[config.mk]
export PLATFORM = asap7
export DESIGN_NAME = uart_rx
export DESIGN_NICKNAME = d
export VERILOG_FILES = /design/src/rtl/uart_pkg.sv /design/src/rtl/uart_sync2.sv /design/src/rtl/uart_rx.sv
export SDC_FILE = /design/constraint.sdc
export NUM_CORES = 1
export LEC_CHECK = 0
export ABC_CLOCK_PERIOD_IN_PS = 350
export BUFFER_PORTS_ARGS = -buffer_cell BUFx2_ASAP7_75t_R
export CAP_MARGIN = 25
export CORE_ASPECT_RATIO = 1.25
export CORE_MARGIN = 1.5
export CORE_UTILIZATION = 30
export CORNER = BC
export CTS_CLUSTER_DIAMETER = 25
export CTS_CLUSTER_SIZE = 12
export DETAILED_ROUTE_END_ITERATION = 10
export GPL_ROUTABILITY_DRIVEN = 0
export PLACE_DENSITY_LB_ADDON = 0.2
export SLEW_MARGIN = 0
export SYNTH_ARGS = -nofsm -noshare
export SYNTH_HDL_FRONTEND = slang
export SYNTH_SLANG_ARGS = --single-unit
[constraint.sdc]
# times in ps, capacitances in fF
create_clock -name clk_i -period 350 [get_ports clk_i]
set_input_delay 70 -clock clk_i [delete_from_list [all_inputs] [get_ports clk_i]]
set_output_delay 70 -clock clk_i [all_outputs]
set_load 1 [all_outputs]
[src/rtl/uart_pkg.sv]
// uart_pkg: definitions shared by the UART receiver and transmitter.
//   rx_state_t  - 3-bit receiver state encoding
//   bit_period  - clocks per bit for a given clock frequency and baud rate
//   parity_bit  - expected parity bit for a data byte and parity select
package uart_pkg;

  typedef enum logic [2:0] {
    ST_IDLE   = 3'd0,
    ST_START  = 3'd1,
    ST_DATA   = 3'd2,
    ST_PARITY = 3'd3,
    ST_STOP   = 3'd4,
    ST_FLUSH  = 3'd5
  } rx_state_t;

  // The +1 matches the transmitter's bit timing, so TX and RX in the same
  // clock domain agree cycle for cycle.
  function automatic int bit_period(input int clk_hz, input int baud);
    return clk_hz / baud + 1;
  endfunction

  // sel=1 gives the XOR of the data bits, sel=0 its complement.
  function automatic logic parity_bit(input logic [7:0] data, input logic sel);
    return sel ? ^data : ~^data;
  endfunction

endpackage

[src/rtl/uart_sync2.sv]
// uart_sync2: two-flop synchronizer for a single asynchronous input.
//   clk_i  - destination clock
//   rst_i  - asynchronous active-high reset; both flops load p_rst_val
//   d_i    - asynchronous input
//   q_o    - synchronized output
module uart_sync2 #(
  parameter logic p_rst_val = 1'b1
) (
  input  logic clk_i,
  input  logic rst_i,
  input  logic d_i,
  output logic q_o
);

  logic meta;

  always_ff @(posedge clk_i or posedge rst_i) begin
    if (rst_i) begin
      meta <= p_rst_val;
      q_o  <= p_rst_val;
    end else begin
      meta <= d_i;
      q_o  <= meta;
    end
  end

endmodule

[src/rtl/uart_rx.sv]
// uart_rx: asynchronous serial receiver, 8 data bits LSB first, optional
// parity, one or two stop bits.
//   clk_i         - system clock
//   rst_i         - asynchronous active-high reset
//   rx_i          - serial line, idle high, asynchronous to clk_i
//   parity_en_i   - a parity bit follows the data bits
//   parity_sel_i  - parity type (see uart_pkg::parity_bit)
//   stop_sel_i    - 0: one stop bit, 1: two stop bits
//   data_o        - last received byte, held until the next strobe
//   data_valid_o  - one-cycle strobe when data_o and error flags update
//   parity_err_o  - parity mismatch, qualified by data_valid_o
//   frame_err_o   - a stop sample was low, qualified by data_valid_o
//   busy_o        - receiver is not idle
//
// state     | meaning
// ----------+-------------------------------------------------------------
// ST_IDLE   | line idle, waiting for synchronized rx low
// ST_START  | half a bit in, confirming the start bit (high = glitch)
// ST_DATA   | sampling 8 data bits, one per bit period
// ST_PARITY | sampling the parity bit
// ST_STOP   | sampling one or two stop bits, strobe after the last
// ST_FLUSH  | break / stuck-low line, waiting for rx high
module uart_rx
  import uart_pkg::*;
#(
  parameter int p_clk_speed_hz = 50_000_000,
  parameter int p_baud_rate    = 9_600
) (
  input  logic       clk_i,
  input  logic       rst_i,
  input  logic       rx_i,
  input  logic       parity_en_i,
  input  logic       parity_sel_i,
  input  logic       stop_sel_i,
  output logic [7:0] data_o,
  output logic       data_valid_o,
  output logic       parity_err_o,
  output logic       frame_err_o,
  output logic       busy_o
);

  localparam int P  = bit_period(p_clk_speed_hz, p_baud_rate);
  localparam int CW = $clog2(P) + 1;
  localparam logic [CW-1:0] FULL_CNT = CW'(P);
  localparam logic [CW-1:0] HALF_CNT = CW'(P / 2);

  logic rxs;

  uart_sync2 #(
    .p_rst_val(1'b1)
  ) u_sync (
    .clk_i(clk_i),
    .rst_i(rst_i),
    .d_i  (rx_i),
    .q_o  (rxs)
  );

  rx_state_t       state_q, state_d;
  logic [CW-1:0]   cnt_q, cnt_d, cnt_inc;
  logic [2:0]      bit_cnt_q, bit_cnt_d;
  logic [7:0]      shift_q, shift_d;
  logic            par_en_q, par_en_d;
  logic            par_sel_q, par_sel_d;
  logic            stop_sel_q, stop_sel_d;
  logic            stop_more_q, stop_more_d;
  logic            par_err_q, par_err_d;
  logic            frm_err_q, frm_err_d;
  logic            done;

  assign cnt_inc = cnt_q + CW'(1);

  always_comb begin
    state_d     = state_q;
    cnt_d       = cnt_q;
    bit_cnt_d   = bit_cnt_q;
    shift_d     = shift_q;
    par_en_d    = par_en_q;
    par_sel_d   = par_sel_q;
    stop_sel_d  = stop_sel_q;
    stop_more_d = stop_more_q;
    par_err_d   = par_err_q;
    frm_err_d   = frm_err_q;
    done        = 1'b0;

    case (state_q)
      ST_IDLE: begin
        if (!rxs) begin
          // Configuration is frozen here so mid-frame changes are ignored.
          cnt_d      = '0;
          par_en_d   = parity_en_i;
          par_sel_d  = parity_sel_i;
          stop_sel_d = stop_sel_i;
          par_err_d  = 1'b0;
          frm_err_d  = 1'b0;
          state_d    = ST_START;
        end
      end

      ST_START: begin
        cnt_d = cnt_inc;
        if (cnt_inc == HALF_CNT) begin
          cnt_d = '0;
          if (rxs) begin
            state_d = ST_IDLE;
          end else begin
            bit_cnt_d = 3'd0;
            state_d   = ST_DATA;
          end
        end
      end

      ST_DATA: begin
        cnt_d = cnt_inc;
        if (cnt_inc == FULL_CNT) begin
          cnt_d              = '0;
          shift_d[bit_cnt_q] = rxs;
          bit_cnt_d          = bit_cnt_q + 3'd1;
          if (bit_cnt_q == 3'd7) begin
            stop_more_d = stop_sel_q;
            state_d     = par_en_q ? ST_PARITY : ST_STOP;
          end
        end
      end

      ST_PARITY: begin
        cnt_d = cnt_inc;
        if (cnt_inc == FULL_CNT) begin
          cnt_d     = '0;
          par_err_d = (rxs != parity_bit(shift_q, par_sel_q));
          state_d   = ST_STOP;
        end
      end

      ST_STOP: begin
        cnt_d = cnt_inc;
        if (cnt_inc == FULL_CNT) begin
          cnt_d = '0;
          if (!rxs) frm_err_d = 1'b1;
          if (stop_more_q) begin
            stop_more_d = 1'b0;
          end else begin
            done    = 1'b1;
            // A low final stop sample means a break or stuck line: do not
            // re-arm on it, wait for the line to return high first.
            state_d = rxs ? ST_IDLE : ST_FLUSH;
          end
        end
      end

      ST_FLUSH: begin
        if (rxs) state_d = ST_IDLE;
      end

      default: state_d = ST_IDLE;
    endcase
  end

  always_ff @(posedge clk_i or posedge rst_i) begin
    if (rst_i) begin
      state_q     <= ST_IDLE;
      cnt_q       <= '0;
      bit_cnt_q   <= 3'd0;
      shift_q     <= 8'h00;
      par_en_q    <= 1'b0;
      par_sel_q   <= 1'b0;
      stop_sel_q  <= 1'b0;
      stop_more_q <= 1'b0;
      par_err_q   <= 1'b0;
      frm_err_q   <= 1'b0;
    end else begin
      state_q     <= state_d;
      cnt_q       <= cnt_d;
      bit_cnt_q   <= bit_cnt_d;
      shift_q     <= shift_d;
      par_en_q    <= par_en_d;
      par_sel_q   <= par_sel_d;
      stop_sel_q  <= stop_sel_d;
      stop_more_q <= stop_more_d;
      par_err_q   <= par_err_d;
      frm_err_q   <= frm_err_d;
    end
  end

  // Byte and status flags are published together with the strobe.
  always_ff @(posedge clk_i or posedge rst_i) begin
    if (rst_i) begin
      data_o       <= 8'h00;
      data_valid_o <= 1'b0;
      parity_err_o <= 1'b0;
      frame_err_o  <= 1'b0;
    end else begin
      data_valid_o <= done;
      if (done) begin
        data_o       <= shift_q;
        parity_err_o <= par_en_q & par_err_q;
        frame_err_o  <= frm_err_d;
      end
    end
  end

  assign busy_o = (state_q != ST_IDLE);

endmodule
### Word-level counts from Yosys, hierarchy flattened

Index checks and enable logic that the tools add are counted.
Widths: inputs -> output; s select.

* output and inout bits: 12
* word-level logic and storage cells: 95
* input port bits: 6
* flip-flop bits (word level): 47

* add/subtract/negate cells: 2
* reductions and logical operators: 17
* order comparisons: 2
* mux-type cells: 38
* equal/unequal tests: 18
* bitwise logic cells: 2

Operators by type and width (count)
* $mux 14: 3
* $pmux 14 s3: 1
* $mux 3: 13
* $pmux 3 s6: 1
* $ne 2x2->1 const B: 8
* $add 14x1->14 const B: 1
* $eq 14x12->1 const B: 1
* $eq 14x13->1 const B: 1
* $mux 1: 13
* $eq 3x3->1 const B: 3
* $bwmux 8: 1
* $reduce_and 4->1: 2
* $reduce_and 8->1: 1
* $reduce_xnor 8->1: 1
* $reduce_xor 8->1: 1
* $eq 3x2->1 const B: 2
* $pmux 1 s2: 3
* $pmux 3 s2: 1
* $reduce_and 2->1: 3
* $reduce_bool 2->1: 3
* $reduce_bool 3->1: 2
* $lt 3x4->1 const B: 1
* $add 3x1->3 const B: 1
* $demux 1 s3: 1
* other kinds (11): 11

### Depth between registers and ports, before layout

Gate-level depths: netlist (run 1).

* depth in word-level cells: 5
* gate-level depth with buffers: 11
* depth with buffers taken out: 7

### By module

A second synthesis (run 1) with hierarchy kept.

* cell total of the unflattened synthesis: 297
* area, all modules: 41.203 sq um

Modules (own cells, without submodules)
* uart_rx: cells each 291, seq. area each 17.059 sq um, instances 1, area each 40.182 sq um
* uart_sync2: cells each 6, seq. area each 0.758 sq um, instances 1, area each 1.021 sq um

### Worst setup path before layout (run 1)

No wires, ideal clock.

* path kind: register to register
* start: register cnt_q[3]
* end: register data_o[0]
* stages on the path, launching flop included: 10
* setup slack: 67.8 ps
* library setup time: 14.6 ps
* clock period less this slack: 282.2 ps
* required time: 335.4 ps
* arrival: 267.6 ps
* cell sequence: DFFASRHQNx1 OR5x1 BUFx6f OR4x2 OAI22x1 AND4x2 AND3x1 BUFx3 BUFx6f OA21x2

* cells in the longest elaborated chain, start to end: 4

Ends and longest elaborated chain
* start, declared: line uart_rx.sv:59 `logic [CW-1:0] cnt_q, cnt_d, cnt_inc;`
* start signal, assigned: line uart_rx.sv:172 `cnt_q <= cnt_d;`
* $add 14x1->14: line uart_rx.sv:70 `assign cnt_inc = cnt_q + CW'(1);`
* $eq 14x13->1: line uart_rx.sv:136 `if (cnt_inc == FULL_CNT) begin`
* $mux 1: line uart_rx.sv:136
* $mux 1: line uart_rx.sv:85 `case (state_q)`
* end signal, assigned: line uart_rx.sv:194 `data_o <= shift_q;`
* end, declared: line uart_rx.sv:35 `output logic [7:0] data_o,`

No other way between the ends.
A chain may end at the register's enable or synchronous reset.

### Final worst setup path (run 1)

* start: register cnt_q[1]
* end: register data_o[5]

Same word-level chain as after synthesis.

==> results of run 1 <==
## metal layers
layer  vias up  track usage
M7           -            0
M6           0            0
M5           0       0.0135
M4          13      0.00977
M3          72       0.0904
M2        1523       0.0934
M1        1054            -
## Yosys cell counts, drive strengths merged
cell type | number | area share
OAI22 | 5 | 0.018
XNOR2 | 15 | 0.060
OA21 | 34 | 0.085
NOR2 | 13 | 0.029
DFFASRHQN | 47 | 0.44
AO32 | 1 | 0.0029
OAI21 | 9 | 0.026
NAND2 | 26 | 0.056
AND3 | 15 | 0.032
AO22 | 1 | 0.0032
AOI21 | 7 | 0.020
OR2 | 4 | 0.0086
TIEHI | 1 | 0.0011
AND2 | 8 | 0.017
AND5 | 1 | 0.0029
AOI22 | 1 | 0.0036
AO21 | 11 | 0.024
NAND3 | 1 | 0.0039
AND4 | 11 | 0.028
INV | 34 | 0.037
NOR3 | 1 | 0.0039
AO221 | 1 | 0.0036
OR5 | 5 | 0.014
OR3 | 12 | 0.027
OR4 | 5 | 0.013
BUF | 12 | 0.028
OA211 | 5 | 0.014
## kinds of logic (layout without fill, tap and decap cells)
kind of cell	Yosys count	count (layout)	share of synthesized area
AO/OA/AOI/OAI	75	75	0.200
XOR/XNOR	15	15	0.0595
buffers and inverters	46	62	0.0642
flip-flops	47	47	0.438
other	1	47	0.00108
AND/OR/NAND/NOR	102	102	0.237
## final cells by class
cell class              count  area [um^2]
inverters                  34         1.49
clock inverters             2        0.146
flip-flops and latches     47         17.8
multi-input cells         192         20.2
tie cells                  47         2.06
repair buffers             20         1.50
clock buffers               6        0.583
well taps                  94         2.74
fillers                   670         85.0
## critical path: stages (launching register included)
cell and delay (ps):
DFFASRHQNx1 58, OR5x1 56, OR4x2 42, OAI22x1 18, AND4x2 40, AND3x1 27, BUFx3 27, OA21x2 21
## flip-flops by register name, indices dropped and copies added (netlist names), 3 cells and up
name,flops
data_o,8
state_q,3
shift_q,8
cnt_q,14
bit_cnt_q,3
## cells in the final DEF, fill, tap and decap left out, types with 2 or more instances in the layout
master / count
OR3x1: 10
OR2x2: 4
DFFASRHQNx1: 47
BUFx2: 18
OAI22x1: 5
AO21x1: 11
XNOR2x2: 14
AND3x1: 15
INVx1: 34
TIEHIx1: 47
OA21x2: 34
BUFx4: 5
NAND2x1: 26
AOI21x1: 7
BUFx3: 3
INVx3: 2
OR5x1: 5
OR4x1: 4
OA211x2: 5
OAI21x1: 9
AND4x1: 10
AND2x2: 8
NOR2x1: 12
## worst paths after layout
| path | startpoint | endpoint | slack (ps) |
|---|---|---|---|
| hold reg to reg | u_sync.meta | u_sync.q_o | 31 |
| hold / removal | rx_i | u_sync.meta | 24 |
| min in group asynchronous | rst_i | shift_q[1] | 60 |
| max in group asynchronous | rst_i | u_sync.q_o | 248 |
| setup reg to reg | cnt_q[1] | data_o[5] | 42 |
| setup / recovery | cnt_q[1] | data_o[5] | 42 |
## metrics by stage
step                utilization  hold WS (ps)  total power, W
global route              0.354          21.0        0.000257
finish                    0.354          23.6        0.000246
global placement          0.348          31.4        0.000140
floorplan                     -          30.8        0.000137
detailed placement        0.348          31.3        0.000140
CTS                       0.354          21.9        0.000250
## report_power, final
group,switching [W],internal [W]
clock network,0.0000689,0.0000412
registers,0.00000181,0.000119
logic,0.0000110,0.00000480
total,0.0000818,0.000165
==> metrics.yaml, run 1 <==
drive_gt1_frac: 0.282
clock_sinks: 47
drc: 0
synth_area_um2: 40.7
dr.pass1.iters: 2
min_period_ps: 308
avgSynthCellArea_um2: 0.142
design_area_um2: 46.5
wl_m3_um: 389
max-vdd-ir-drop_mv: 2.07
ant_nets: 0
area_growth_pct: 14.4
worstPathArrival_ps: 339
top_layer_used: "M5"
diodes: 0
tightest_slew_ps: 119
dp.cells: 434
grt_max_degree: 48
nNetsFinal: 353
synthDistinctLibCells: 35
port_buffers: 17
die_area_um2: 215
fp.dieW_um: 13.4
rsz0062_at_grt: "false"
vias: 2662
leakage_nw: 24.2
numCtsBuffers: 5
cts_htree_levels: 2
cts_setup_buffers: 0
clock_path_buffers: 2
dpl.hpwl_um: 549
clk_pin_slew_ps: 20
hp-class: "primary input to flop"
hold-path-cell-count: 1
insertion_delay_ps: 45
grt_overflow: 0
max_freq_mhz: 3250
path_max_fanout: 16
grt_pass1_wl_um: 1210
reg2regPathDepth: 7
grt_pass1_vias: 2479
critPathLaunchType: "flop"
routed_wirelength_um: 741
synth-seq-cells: 47
cp.required_ps: 381
synth-seq-area-share: 0.438
drv_slew: 0
p_per_area_mw_per_mm2: 5300
rows: 47
core_um2: 132
slew-limit-headroom: 0.628
run_status: "finished, final reports clean"
ys_warn_count: 1
viasPerCell: 6.02
post_cts_resized: 0
m2Wirelength_um: 304
instances_no_fill: 442
wl_per_cell_um: 1.68
maxCapViolations: 0
initial_utilization: 0.309
place_area_um2: 45.8
setup_viol: 0
synthCells: 286
pre_cts_ws_ps: 46.9
setup_ws_ps: 41.9
pin_count: 18
end_kind: "flop"
tns_ps: 0
routed-wl-m4_um: 29
ctsHoldBuffers: 0
drt_iter0_drc: 82
die_y_um: 16.0
hold_violations: 0
root_buffer: "BUFx4"
grt.total_usage: 0.0429
skew_ps: 3.94
fin_crit_sh: 0.880
cts_tree: "done"
worstSetupPathType: "flop to flop"
Power figures use the tool's default switching activity.
==> run 2: changes to the inputs <==
ABC_AREA = 1   (was default)
==> metrics.yaml, run 2 <==
post_cts_resized: 0
drv_slew: 0
drt_iter0_drc: 67
final_util: 0.342
final_cell_mix: "INVx1 (63), DFFASRHQNx1 (47), TIEHIx1 (47), NOR2x1 (43), OAI21x1 (38)"
hold_violations: 0
rsz0062_at_grt: "false"
nNetsFinal: 457
max_freq_mhz: 3340
grt.total_usage: 0.0451
ctsHoldBuffers: 0
async_flop_share: 1.00
cpMaxStageDelayCell: "DFFASRHQNx1"
grt_pass1_vias: 3112
core_um2: 173
cp-startpoint: "cnt_q[0]"
num-fill-cells: 882
root_buffer: "BUFx4"
avgSynthCellArea_um2: 0.136
diodes: 0
path_max_fanout: 11
synthCells: 392
top_register: "cnt_q"
viasPerCell: 5.57
synth-seq-cells: 47
synth_area_um2: 53.1
yosysTopAreaCellShare: 0.335
yosysTopAreaCell: "DFFASRHQNx1"
die_area_um2: 266
switching_power_w: 0.0000832
synthDistinctLibCells: 34
multiInputGateArea_um2: 30.3
clock_path_buffers: 2
comb_power_share: 0.068
synth.most_common_cell: "INVx1"
max-vdd-ir-drop_mv: 1.50
yosys-top-cells-area: "DFFASRHQNx1 (34%), OAI21x1 (8.3%), NOR2x1 (7.1%)"
port_buffers: 17
maxCapViolations: 0
crit_chain: "INVx3 > NAND2x2 > NOR2x1 > NAND2x2 > XOR2x1 > NOR2x1 > NAND2x1 > NOR2x1 > NAND2x1 > NOR2x2 > NAND2x2 > NAND2x1 > OAI21x1"
endpoint: "data_o[7]"
crit_buf_inv: 1
tightest_slew_ps: 134
dr.pass1.iters: 3
wl_per_cell_um: 1.64
fin_crit_sh: 0.854
grt_max_degree: 29
tns_ps: 0
switching_share: 0.320
crit_path_max_incr_delay_ps: 62
area_growth_pct: 11.4
drc: 0
end_kind: "flop"
numCtsBuffers: 5
worstPathArrival_ps: 331
regArea_um2: 17.8
r2r-start: "cnt_q[0]"
path_depth: 13
ys.flop_type: "DFFASRHQNx1"
power_frac_clock: 0.470
power.internal_w: 0.000177
dpl.hpwl_um: 757
initial_utilization: 0.307
setup_viol: 0
hold-worst-slack_ps: 22.6
slew-limit-headroom: 0.580
grt_pass1_wl_um: 1560
rows: 54
ant_nets: 0
cts_htree_levels: 2
instances_no_fill: 560
worstSetupPathType: "flop to flop"
leakage_nw: 30.1
pin_count: 18
cts_tree: "done"
drive_gt1_frac: 0.217
synth-seq-area-share: 0.335
dp.cells: 552
synth_common_cells: "INVx1 (63), DFFASRHQNx1 (47), NOR2x1 (43)"
hp-class: "primary input to flop"
grt_overflow: 0
min_period_ps: 299
final_common_cell: "INVx1"
vias: 3118
power_w: 0.000260
critPathLaunchType: "flop"
seq_power_share: 0.462
top_regs: "cnt_q: 14 flops, data_o: 8 flops, shift_q: 8 flops"
cts_setup_buffers: 0
fp.dieW_um: 14.9
p_per_area_mw_per_mm2: 4400
insertion_delay_ps: 44
reg2regPathDepth: 13
critPathTopFamily: "simple AND/OR/NAND/NOR gates"
clk_pin_slew_ps: 21
cp.required_ps: 382
r2r_setup_slack_ps: 51
skew_ps: 2.92
die_y_um: 17.9
run_status: "finished, final reports clean"
clock_sinks: 47
routed_wirelength_um: 919
r2r-end: "data_o[7]"
largest_reg_flops: 14
ys_warn_count: 1
==> run 2: area by class of cell <==
cell class	count	area share
repair buffers	21	0.0268
tie cells	47	0.0347
flip-flops and latches	47	0.301
clock buffers	7	0.0128
multi-input cells	255	0.512
clock inverters	1	0.00172
inverters	74	0.0579
well taps	108	0.0532
==> run 2: through the flow <==
| step | instance area [um^2] | worst slack (ps) |
|---|---|---|
| 5_1_grt | 59.2 | 34.3 |
| 4_1_cts | 59.2 | 47.6 |
| 6_report | 59.2 | 50.9 |
| 3_3_place_gp | 58.3 | 55.4 |
| 2_1_floorplan | 55.1 | 85.2 |
| 3_5_place_dp | 58.3 | 51.9 |
==> run 2: logic make-up (layout without fill, tap and decap cells) <==
kind of cell | Yosys count | in the layout | synth area share
xor gates and xnor gates | 15 | 15 | 0.0456
DFF | 47 | 47 | 0.335
AOI/OAI and AO/OA | 73 | 73 | 0.165
and+or+nand+nor | 167 | 167 | 0.360
buffers and inverters | 89 | 103 | 0.0936
other | 1 | 47 | 0.000823
==> run 2: metal layers <==
layer  wire, um  vias up  track usage
M7            0        -            0
M6            0        0            0
M5           20        0       0.0108
M4           35       14       0.0126
M3          516       68        0.101
M2          346     1744       0.0929
M1            -     1292            -
==> run 2: how the worst min path moves through the flow <==
stage                start     endpoint  slack (ps)  cells after the start
3_3_place_gp   u_sync.meta   u_sync.q_o          32                      1
6_report              rx_i  u_sync.meta          23                      1
3_5_place_dp   u_sync.meta   u_sync.q_o          32                      1
4_1_cts               rx_i  u_sync.meta          21                      1
2_1_floorplan  u_sync.meta   u_sync.q_o          31                      1
5_1_grt               rx_i  u_sync.meta          19                      1
==> run 2: power groups by stage <==
| stage | clock network [W] | logic (W) | registers [W] |
|---|---|---|---|
| 2_1_floorplan | 0 | 0.0000151 | 0.000123 |
| 3_3_place_gp | 0 | 0.0000176 | 0.000124 |
| 3_5_place_dp | 0 | 0.0000177 | 0.000124 |
| 4_1_cts | 0.000127 | 0.0000177 | 0.000120 |
| 5_1_grt | 0.000132 | 0.0000191 | 0.000120 |
| 6_report | 0.000122 | 0.0000177 | 0.000120 |
==> run 3: changes to the inputs <==
ABC_AREA = default   (was 1)
CORE_UTILIZATION = 35   (was 30)
SLEW_MARGIN = default   (was 0)
==> metrics.yaml, run 3 (same netlist as run 1, synthesis figures left out) <==
run_status: "finished, final reports clean"
setup_ws_ps: 41.9
dpl.hpwl_um: 556
pin_count: 18
end_kind: "flop"
fin_crit_sh: 0.880
grt_pass1_wl_um: 1210
critPathTopFamily: "simple AND/OR/NAND/NOR gates"
m2Wirelength_um: 259
largest_reg_flops: 14
routed_wirelength_um: 715
clock_path_buffers: 2
core_um2: 114
final_util: 0.409
max-vdd-ir-drop_mv: 2.23
drc: 0
numCtsBuffers: 5
port_buffers: 17
viasPerCell: 6.13
wl_m3_um: 407
nNetsFinal: 354
root_buffer: "BUFx4"
setup_viol: 0
power_w: 0.000251
cp.required_ps: 391
pre_cts_ws_ps: 47.8
top_register: "cnt_q"
path_max_fanout: 10
drt_iter0_drc: 71
ctsHoldBuffers: 0
tightest_slew_ps: 112
rsz0062_at_grt: "false"
dr.pass1.iters: 3
slew-limit-headroom: 0.649
grt.total_usage: 0.0476
grt_overflow: 0
tns_ps: 0
cts_tree: "done"
routed-wl-m4_um: 34
maxCapViolations: 0
cts_setup_buffers: 0
fp.dieW_um: 12.6
final_cell_mix: "DFFASRHQNx1 (47), TIEHIx1 (47), INVx1 (34), OA21x2 (34), NAND2x1 (26)"
cts_htree_levels: 2
post_cts_resized: 0
design_area_um2: 46.8
hold_violations: 0
rows: 44
critPathLaunchType: "flop"
die_y_um: 15.1
drive_gt1_frac: 0.284
initial_utilization: 0.356
crit_buf_inv: 0
worstPathArrival_ps: 349
worstSetupPathType: "flop to flop"
p_per_area_mw_per_mm2: 5360
cpMaxStageDelayCell: "DFFASRHQNx1"
crit_path_max_incr_delay_ps: 58
hp-class: "primary input to flop"
clock_sinks: 47
drv_slew: 0
place_area_um2: 45.8
grt_pass1_vias: 2536
diodes: 0
clk_pin_slew_ps: 21
skew_ps: 3.03
top_regs: "cnt_q: 14 flops, data_o: 8 flops, shift_q: 8 flops"
ant_nets: 0
grt_max_degree: 32
max_freq_mhz: 3250
crit_chain: "OR5x1 > OR5x1 > XNOR2x1 > OR5x1 > AOI22x1 > OA211x2 > NOR2x2"
min_period_ps: 308
crit_path_frequent_cell: "OR5x1"
vias: 2679
area_growth_pct: 15.0
wl_per_cell_um: 1.64
leakage_nw: 24.4
die_area_um2: 190
insertion_delay_ps: 44
==> run 3: cell count changes in the layout (fill, tap and decap cells not counted), sizes merged, moves of 17 or more <==
cell   delta
NAND2    -28
INV      -39
NOR2     -38
NAND3    -17
OAI21    -29
OA21     +34
==> run 3: worst reg2reg max path, delay by kind of cell (launching register included) <==
family          cells  stage delay [ps]
compound gates      2               77
flops               1               58
xor+xnor            1               22
simple gates        4              149
==> run 3: path summary, 6_finish.rpt <==
kind                       slack, ps  depth (start not counted)     endpoint   startpoint
min                               23                          1  u_sync.meta         rx_i
min reg2reg                       31                          1   u_sync.q_o  u_sync.meta
max in group asynchronous        238                          3   state_q[1]        rst_i
max reg2reg                       42                          7     cnt_q[7]     cnt_q[1]
min in group asynchronous         47                          2     cnt_q[6]        rst_i
max                               42                          7     cnt_q[7]     cnt_q[1]
==> run 3: layout make-up <==
class / instances / area (um^2)
well taps: 88 / 2.57
fillers: 573 / 67.4
clock buffers: 5 / 0.510
clock inverters: 3 / 0.481
repair buffers: 21 / 1.65
flip-flops and latches: 47 / 17.8
multi-input cells: 192 / 20.2
inverters: 34 / 1.49
tie cells: 47 / 2.06
==> run 3: power breakdown <==
part           internal (W)  leakage (nW)  switching [W]   total, W
sequential         0.000119          4.86    0.000000794   0.000119
clock             0.0000407         0.589      0.0000733   0.000114
combinational    0.00000533          19.0      0.0000120  0.0000174
==> run 3: through the flow <==
step           std cells  hold slack (ps)
3_3_place_gp         429             31.0
5_1_grt              437             21.0
4_1_cts              437             21.9
6_report             437             22.8
3_5_place_dp         429             31.4
2_1_floorplan        332             30.8
==> run 3: metal layers <==
metal / vias to the layer above / global-route usage / share of wire
M1: 1056 / - / -
M5: 0 / 0.0121 / 0.018
M6: 0 / 0 / 0
M7: - / 0 / 0
M2: 1511 / 0.0940 / 0.36
M4: 16 / 0.0117 / 0.048
M3: 96 / 0.110 / 0.57
